File: src/rtl/bird_sprite_engine_if.sv
// rtl/bird_sprite_engine_if.sv - command handshake and pixel output bus for bird_sprite_engine
interface bird_sprite_engine_if;
  logic [2:0] cmd;
  logic [1:0] dir;
  logic       cmd_valid;
  logic       cmd_ready;
  logic [7:0] x_in;
  logic [6:0] y_in;
  logic [7:0] x_out;
  logic [6:0] y_out;
  logic [2:0] colour;
  logic       plot;

  modport master (
    output cmd, dir, cmd_valid, x_in, y_in,
    input  cmd_ready, x_out, y_out, colour, plot
  );

  modport slave (
    input  cmd, dir, cmd_valid, x_in, y_in,
    output cmd_ready, x_out, y_out, colour, plot
  );
endinterface

File: src/rtl/bird_sprite_engine.sv
// rtl/bird_sprite_engine.sv - duck-hunt style bird sprite: position update and raster sweep to VGA
// Optional hit detection against the player crosshair is enabled with BIRD_HITBOX_EN.
module bird_sprite_engine #(
  parameter int          SPR_W  = 4,
  parameter int          SPR_H  = 4,
  parameter int          SCR_W  = 160,
  parameter int          SCR_H  = 120,
  parameter int          STEP   = 1,
  parameter logic [2:0]  COLOUR = 3'b111
) (
  input  logic                 clk,
  input  logic                 reset,
  bird_sprite_engine_if.slave  bus,
  input  logic [7:0]           x_player,
  input  logic [6:0]           y_player,
  input  logic                 firing,
  output logic                 done,
  output logic [7:0]           x_pos,
  output logic [6:0]           y_pos,
  output logic                 flying,
  output logic                 shot
);
  typedef enum logic [1:0] {IDLE, SWEEP, UPDATE, DONE} state_t;

  localparam logic [2:0] OP_CLEAR  = 3'd1;
  localparam logic [2:0] OP_DRAW   = 3'd2;
  localparam logic [2:0] OP_MOVE   = 3'd3;
  localparam logic [2:0] OP_FALL   = 3'd4;
  localparam logic [2:0] OP_ESCAPE = 3'd5;
  localparam logic [2:0] OP_LOAD   = 3'd6;

  localparam logic [7:0] X_MAX  = 8'(SCR_W - SPR_W);
  localparam logic [6:0] Y_MAX  = 7'(SCR_H - SPR_H);
  localparam logic [2:0] I_LAST = 3'(SPR_W - 1);
  localparam logic [2:0] J_LAST = 3'(SPR_H - 1);
  localparam logic [7:0] STEP_X = 8'(STEP);
  localparam logic [6:0] STEP_Y = 7'(STEP);

  state_t     state, state_nxt;
  logic [2:0] op_q;
  logic [1:0] dir_q;
  logic [7:0] x_in_q;
  logic [6:0] y_in_q;
  logic [2:0] i_cnt, j_cnt;
  logic [2:0] colour_q;
  logic       accept;
  logic       sweep_last;
  logic       shot_clr;
  logic [7:0] x_inc, x_dec;
  logic [6:0] y_inc, y_dec;

  assign accept     = bus.cmd_valid && bus.cmd_ready;
  assign sweep_last = (i_cnt == I_LAST) && (j_cnt == J_LAST);

  // Saturating steps; positions never exceed their limit, so the subtractions cannot underflow.
  assign x_inc = ((X_MAX - x_pos) >= STEP_X) ? x_pos + STEP_X : X_MAX;
  assign x_dec = (x_pos >= STEP_X) ? x_pos - STEP_X : 8'd0;
  assign y_inc = ((Y_MAX - y_pos) >= STEP_Y) ? y_pos + STEP_Y : Y_MAX;
  assign y_dec = (y_pos >= STEP_Y) ? y_pos - STEP_Y : 7'd0;

  assign shot_clr = (state == UPDATE) &&
                    ((op_q == OP_LOAD) || ((op_q == OP_FALL) && (y_pos >= Y_MAX)));

  always_ff @(posedge clk) begin
    if (reset) state <= IDLE;
    else       state <= state_nxt;
  end

  always_comb begin
    state_nxt = state;
    case (state)
      IDLE: begin
        if (accept) begin
          case (bus.cmd)
            OP_CLEAR, OP_DRAW:                    state_nxt = SWEEP;
            OP_MOVE, OP_FALL, OP_ESCAPE, OP_LOAD: state_nxt = UPDATE;
            default:                              state_nxt = IDLE;
          endcase
        end
      end
      SWEEP:   if (sweep_last) state_nxt = DONE;
      UPDATE:  state_nxt = DONE;
      DONE:    state_nxt = IDLE;
      default: state_nxt = IDLE;
    endcase
  end

  always_comb begin
    bus.cmd_ready = (state == IDLE) && !reset;
    bus.plot      = (state == SWEEP);
    bus.x_out     = x_pos + {5'd0, i_cnt};
    bus.y_out     = y_pos + {4'd0, j_cnt};
    bus.colour    = colour_q;
    done          = (state == DONE);
  end

  always_ff @(posedge clk) begin
    if (reset) begin
      op_q     <= 3'd0;
      dir_q    <= 2'd0;
      x_in_q   <= 8'd0;
      y_in_q   <= 7'd0;
      i_cnt    <= 3'd0;
      j_cnt    <= 3'd0;
      colour_q <= 3'd0;
      x_pos    <= 8'd0;
      y_pos    <= 7'd0;
      flying   <= 1'b0;
    end else begin
      if (accept) begin
        op_q   <= bus.cmd;
        dir_q  <= bus.dir;
        x_in_q <= bus.x_in;
        y_in_q <= bus.y_in;
        if (bus.cmd == OP_CLEAR)     colour_q <= 3'b000;
        else if (bus.cmd == OP_DRAW) colour_q <= COLOUR;
      end

      if (state == SWEEP) begin
        if (i_cnt == I_LAST) begin
          i_cnt <= 3'd0;
          j_cnt <= sweep_last ? 3'd0 : j_cnt + 3'd1;
        end else begin
          i_cnt <= i_cnt + 3'd1;
        end
      end

      if (state == UPDATE) begin
        case (op_q)
          OP_MOVE: begin
            x_pos <= dir_q[1] ? x_dec : x_inc;
            y_pos <= dir_q[0] ? y_dec : y_inc;
          end
          OP_FALL: begin
            if (y_pos < Y_MAX) begin
              y_pos  <= y_inc;
              flying <= 1'b1;
            end else begin
              flying <= 1'b0;
            end
          end
          OP_ESCAPE: begin
            if (y_pos > 7'd0) begin
              y_pos  <= y_dec;
              flying <= 1'b1;
            end else begin
              flying <= 1'b0;
            end
          end
          OP_LOAD: begin
            x_pos  <= (x_in_q > X_MAX) ? X_MAX : x_in_q;
            y_pos  <= (y_in_q > Y_MAX) ? Y_MAX : y_in_q;
            flying <= 1'b0;
          end
          default: ;
        endcase
      end
    end
  end

`ifdef BIRD_HITBOX_EN
  logic hit;

  // Widened compares so a sprite at the right/bottom edge cannot wrap its far bound.
  assign hit = (state == SWEEP) && (op_q == OP_DRAW) && firing &&
               (x_player >= x_pos) && ({1'b0, x_player} <= ({1'b0, x_pos} + 9'(SPR_W - 1))) &&
               (y_player >= y_pos) && ({1'b0, y_player} <= ({1'b0, y_pos} + 8'(SPR_H - 1)));

  always_ff @(posedge clk) begin
    if (reset)         shot <= 1'b0;
    else if (shot_clr) shot <= 1'b0;
    else if (hit)      shot <= 1'b1;
  end
`else
  logic unused_hitbox;
  assign unused_hitbox = ^{x_player, y_player, firing, shot_clr};
  assign shot = 1'b0;
`endif
endmodule
File: src/flat_wrapper.sv
// flat-port wrapper written by rule: the top's interface ports become plain ports
module bird_sprite_engine_flat 
#(
  parameter int          SPR_W  = 4,
  parameter int          SPR_H  = 4,
  parameter int          SCR_W  = 160,
  parameter int          SCR_H  = 120,
  parameter int          STEP   = 1,
  parameter logic [2:0]  COLOUR = 3'b111
)
  (clk, reset, x_player, y_player, firing, done, x_pos, y_pos, flying, shot, bus_cmd, bus_dir, bus_cmd_valid, bus_x_in, bus_y_in, bus_cmd_ready, bus_x_out, bus_y_out, bus_colour, bus_plot);
  bird_sprite_engine_if bus_i ();
  input  logic clk;
  input  logic reset;
  input  logic [7:0] x_player;
  input  logic [6:0] y_player;
  input  logic firing;
  output logic done;
  output logic [7:0] x_pos;
  output logic [6:0] y_pos;
  output logic flying;
  output logic shot;
  input wire logic [$bits(bus_i.cmd)-1:0] bus_cmd;
  input wire logic [$bits(bus_i.dir)-1:0] bus_dir;
  input wire logic [$bits(bus_i.cmd_valid)-1:0] bus_cmd_valid;
  input wire logic [$bits(bus_i.x_in)-1:0] bus_x_in;
  input wire logic [$bits(bus_i.y_in)-1:0] bus_y_in;
  output wire logic [$bits(bus_i.cmd_ready)-1:0] bus_cmd_ready;
  output wire logic [$bits(bus_i.x_out)-1:0] bus_x_out;
  output wire logic [$bits(bus_i.y_out)-1:0] bus_y_out;
  output wire logic [$bits(bus_i.colour)-1:0] bus_colour;
  output wire logic [$bits(bus_i.plot)-1:0] bus_plot;
  assign bus_i.cmd = bus_cmd;
  assign bus_i.dir = bus_dir;
  assign bus_i.cmd_valid = bus_cmd_valid;
  assign bus_i.x_in = bus_x_in;
  assign bus_i.y_in = bus_y_in;
  assign bus_cmd_ready = bus_i.cmd_ready;
  assign bus_x_out = bus_i.x_out;
  assign bus_y_out = bus_i.y_out;
  assign bus_colour = bus_i.colour;
  assign bus_plot = bus_i.plot;
  bird_sprite_engine #(.SPR_W(SPR_W), .SPR_H(SPR_H), .SCR_W(SCR_W), .SCR_H(SCR_H), .STEP(STEP), .COLOUR(COLOUR)) u_core (.clk(clk), .reset(reset), .bus(bus_i), .x_player(x_player), .y_player(y_player), .firing(firing), .done(done), .x_pos(x_pos), .y_pos(y_pos), .flying(flying), .shot(shot));
endmodule
File: config.mk
export PLATFORM = asap7
export DESIGN_NAME = bird_sprite_engine_flat
export DESIGN_NICKNAME = d
export VERILOG_FILES = /design/src/rtl/bird_sprite_engine_if.sv /design/src/rtl/bird_sprite_engine.sv /design/src/flat_wrapper.sv
export SDC_FILE = /design/constraint.sdc
export NUM_CORES = 1
export LEC_CHECK = 0
export ABC_CLOCK_PERIOD_IN_PS = 740
export BUFFER_PORTS_ARGS = -buffer_cell BUFx2_ASAP7_75t_R
export CAP_MARGIN = 20
export CORE_MARGIN = 2
export CORE_UTILIZATION = 30
export CORNER = WC
export CTS_CLUSTER_DIAMETER = 25
export DETAILED_ROUTE_END_ITERATION = 12
export SLEW_MARGIN = 0
export SYNTH_ARGS = -nofsm -noshare
export SYNTH_HDL_FRONTEND = slang
export SYNTH_SLANG_ARGS = --single-unit
File: constraint.sdc
# times in ps, capacitances in fF
create_clock -name clk -period 740 [get_ports clk]
set_input_delay 74 -clock clk [delete_from_list [all_inputs] [get_ports clk]]
set_output_delay 74 -clock clk [all_outputs]
set_load 5 [all_outputs]
==> results.tsv <==
metric	value	unit
p_leak	730	nW
critical_path.slowest_cell	DFFHQNx1	
async_reset_ff_frac	0	
finalNetCount	469	
chipWidth	16.8	µm
grt_pass1_vias	3166	
clockBufferDepth	2	
yosysMostFrequentCell	INVx1	
clk_pin_slew	39	ps
wl	1040	µm
ys_ff_latch	45	
fin_crit	659	ps
cts_resized	0	
setup_viol	0	
cts_setup_buffers	0	
seq_area_frac_synth	0.267	
synth.area.top_cells	DFFHQNx1 27%, OA21x2 7.5%, OAI21x1 6.9%	
viasPerCell	6.71	
cts_buffers	5	
route.detailed.drc	0	
grt_max_degree	42	
synthToLayoutAreaGrowth	6.58	%
grt_util_all_layers	0.0440	
syn_inst	403	
cts_root_buf	BUFx4	
drv_slew	0	
fin_skew	5.05	ps
placed_area	51.6	µm²
path_cells	INVx1, FAx1, INVx1, FAx1, OR3x1, NOR2x1, XNOR2x2, BUFx2	
cp.required	666	ps
ir_drop	0.856	mV
drt_iter0_drc	63	
vias	3478	
drtAntennaViolNets	0	
netlist_top_cells_count	50 x INVx1, 45 x DFFHQNx1, 36 x OA21x2, 29 x OAI21x1, 27 x BUFx2	
syn_nets	446	
ys.warnings.count	1	
path_class	flip-flop to primary output	
path_max_fanout	9	
status	complete, no violations	
cap_violations	0	
insertion_delay	84	ps
yosys.area.top_type	DFFHQNx1	
drt_pass1_iterations	2	
nFillCells	771	
path_buf_inv	3	
p_per_area	2720	nW/µm²
hold_violations	0	
die_y	16.8	µm
max_slew_margin	0.325	
yosys_most_used_dff	DFFHQNx1	
rows	46	
cts_tree	built	
worstSetupEndpointType	primary output	
avgRoutedWirePerCell	2.01	µm
place_congestion	0.576	
netlist_area	49.2	µm²
setup_tns	0	ps
rsz0062_at_grt	no	
clkSinkCount	45	
io_buffer_count	59	
start_util	0.311	
hold_class	input port to flip-flop	
n_antenna_cell	0	
worstMarginPinSlew	216	ps
design_area	52.4	µm²
max_stage_delay	131	ps
cp_top_family	buffers and inverters	
io_pins	77	
startpoint_type	flip-flop	
syn-mean-instance-area	0.122	µm²
hpwl	824	µm
core_area	158	µm²
layout-drive-gt1-share	0.413	
die_area	282	µm²
cts_hold_buf	0	
finalCritPeriodShare	0.890	
h-tree-depth	2	
fmax	1.52	GHz
grt_overflow	0	
synthDistinctLibCells	39	
yosys.area.top_type_share	0.267	
cp.arrival	585	ps
grt_pass1_wl	1640	µm
[flip-flops by register name, indices dropped and copies added (netlist names)]
register,cells
u_core.x_in_q,8
u_core.j_cnt,3
u_core.flying,1
u_core.i_cnt,3
u_core.x_pos,8
u_core.state,2
u_core.y_pos,7
u_core.y_in_q,7
u_core.op_q,3
u_core.bus.colour,1
u_core.dir_q,2
[area by class of cell]
| type | instances | area [µm²] | share of cell area |
|---|---|---|---|
| Timing Repair Buffer | 64 | 4.71 | 0.0898 |
| Tie cell | 1 | 0.0437 | 0.000834 |
| Multi-Input combinational cell | 259 | 28.9 | 0.551 |
| Clock inverter | 1 | 0.0729 | 0.00139 |
| Tap cell | 92 | 2.68 | 0.0512 |
| Inverter | 50 | 2.19 | 0.0417 |
| Sequential cell | 45 | 13.1 | 0.250 |
| Clock buffer | 6 | 0.714 | 0.0136 |
[metal layers]
metal / wire (µm) / vias up / GRT usage
M4: 110 / 34 / 0.0184
M5: 36 / 0 / 0.0140
M7: 0 / - / 0
M1: - / 1394 / -
M3: 464 / 202 / 0.0800
M6: 0 / 0 / 0
M2: 429 / 1848 / 0.102
[worst paths after layout]
path / from / end / slack [ps] / cells after the start
max reg2reg: u_core.y_pos[4]$_SDFFE_PP0P_ / u_core.y_pos[6]$_SDFFE_PP0P_ / 224 / 5
max: u_core.y_pos[1]$_SDFFE_PP0P_ / bus_y_out[6] / 81 / 8
min: bus_x_in[0] / u_core.x_in_q[0]$_SDFFE_PP0P_ / 21 / 2
min reg2reg: u_core.y_in_q[1]$_SDFFE_PP0P_ / u_core.y_in_q[1]$_SDFFE_PP0P_ / 101 / 2
[cell usage in the layout, fill, tap and decap left out, drive strengths merged, types with 14 or more instances in the layout]
cell and n:
OA21 36, INV 51, OAI21 29, AND3 14
NAND2 20, DFFHQN 45, OR3 18, NOR2 16
XNOR2 19, BUF 70, AND2 16
[where the power goes]
group	total, mW	switching (mW)	internal [mW]
Sequential	0.0709	0.00752	0.0632
Clock	0.0328	0.0183	0.0145
Combinational	0.0389	0.0188	0.0195
[logic make-up after synthesis]
group / Yosys count / synth area share
AOI/OAI and AO/OA: 109 / 0.250
xor gates and xnor gates: 27 / 0.0880
adders and majority gates: 4 / 0.0166
buffers and inverters: 98 / 0.145
DFF: 45 / 0.267
other: 1 / 0.000889
and+or+nand+nor: 119 / 0.233
[per-stage QoR]
stage | setup slack (ps) | util | power, mW | std cells | hold slack [ps]
finish | 81.5 | 0.331 | 0.143 | 518 | 20.9
global route | 46.0 | 0.331 | 0.148 | 518 | 16.4
CTS | 72.9 | 0.331 | 0.143 | 518 | 19.4
detailed placement | 172 | 0.326 | 0.112 | 511 | 102
global placement | 176 | 0.326 | 0.112 | 511 | 101
floorplan | 203 | - | 0.109 | 403 | 90.1
No activity file was read; power rests on OpenSTA's default activity.
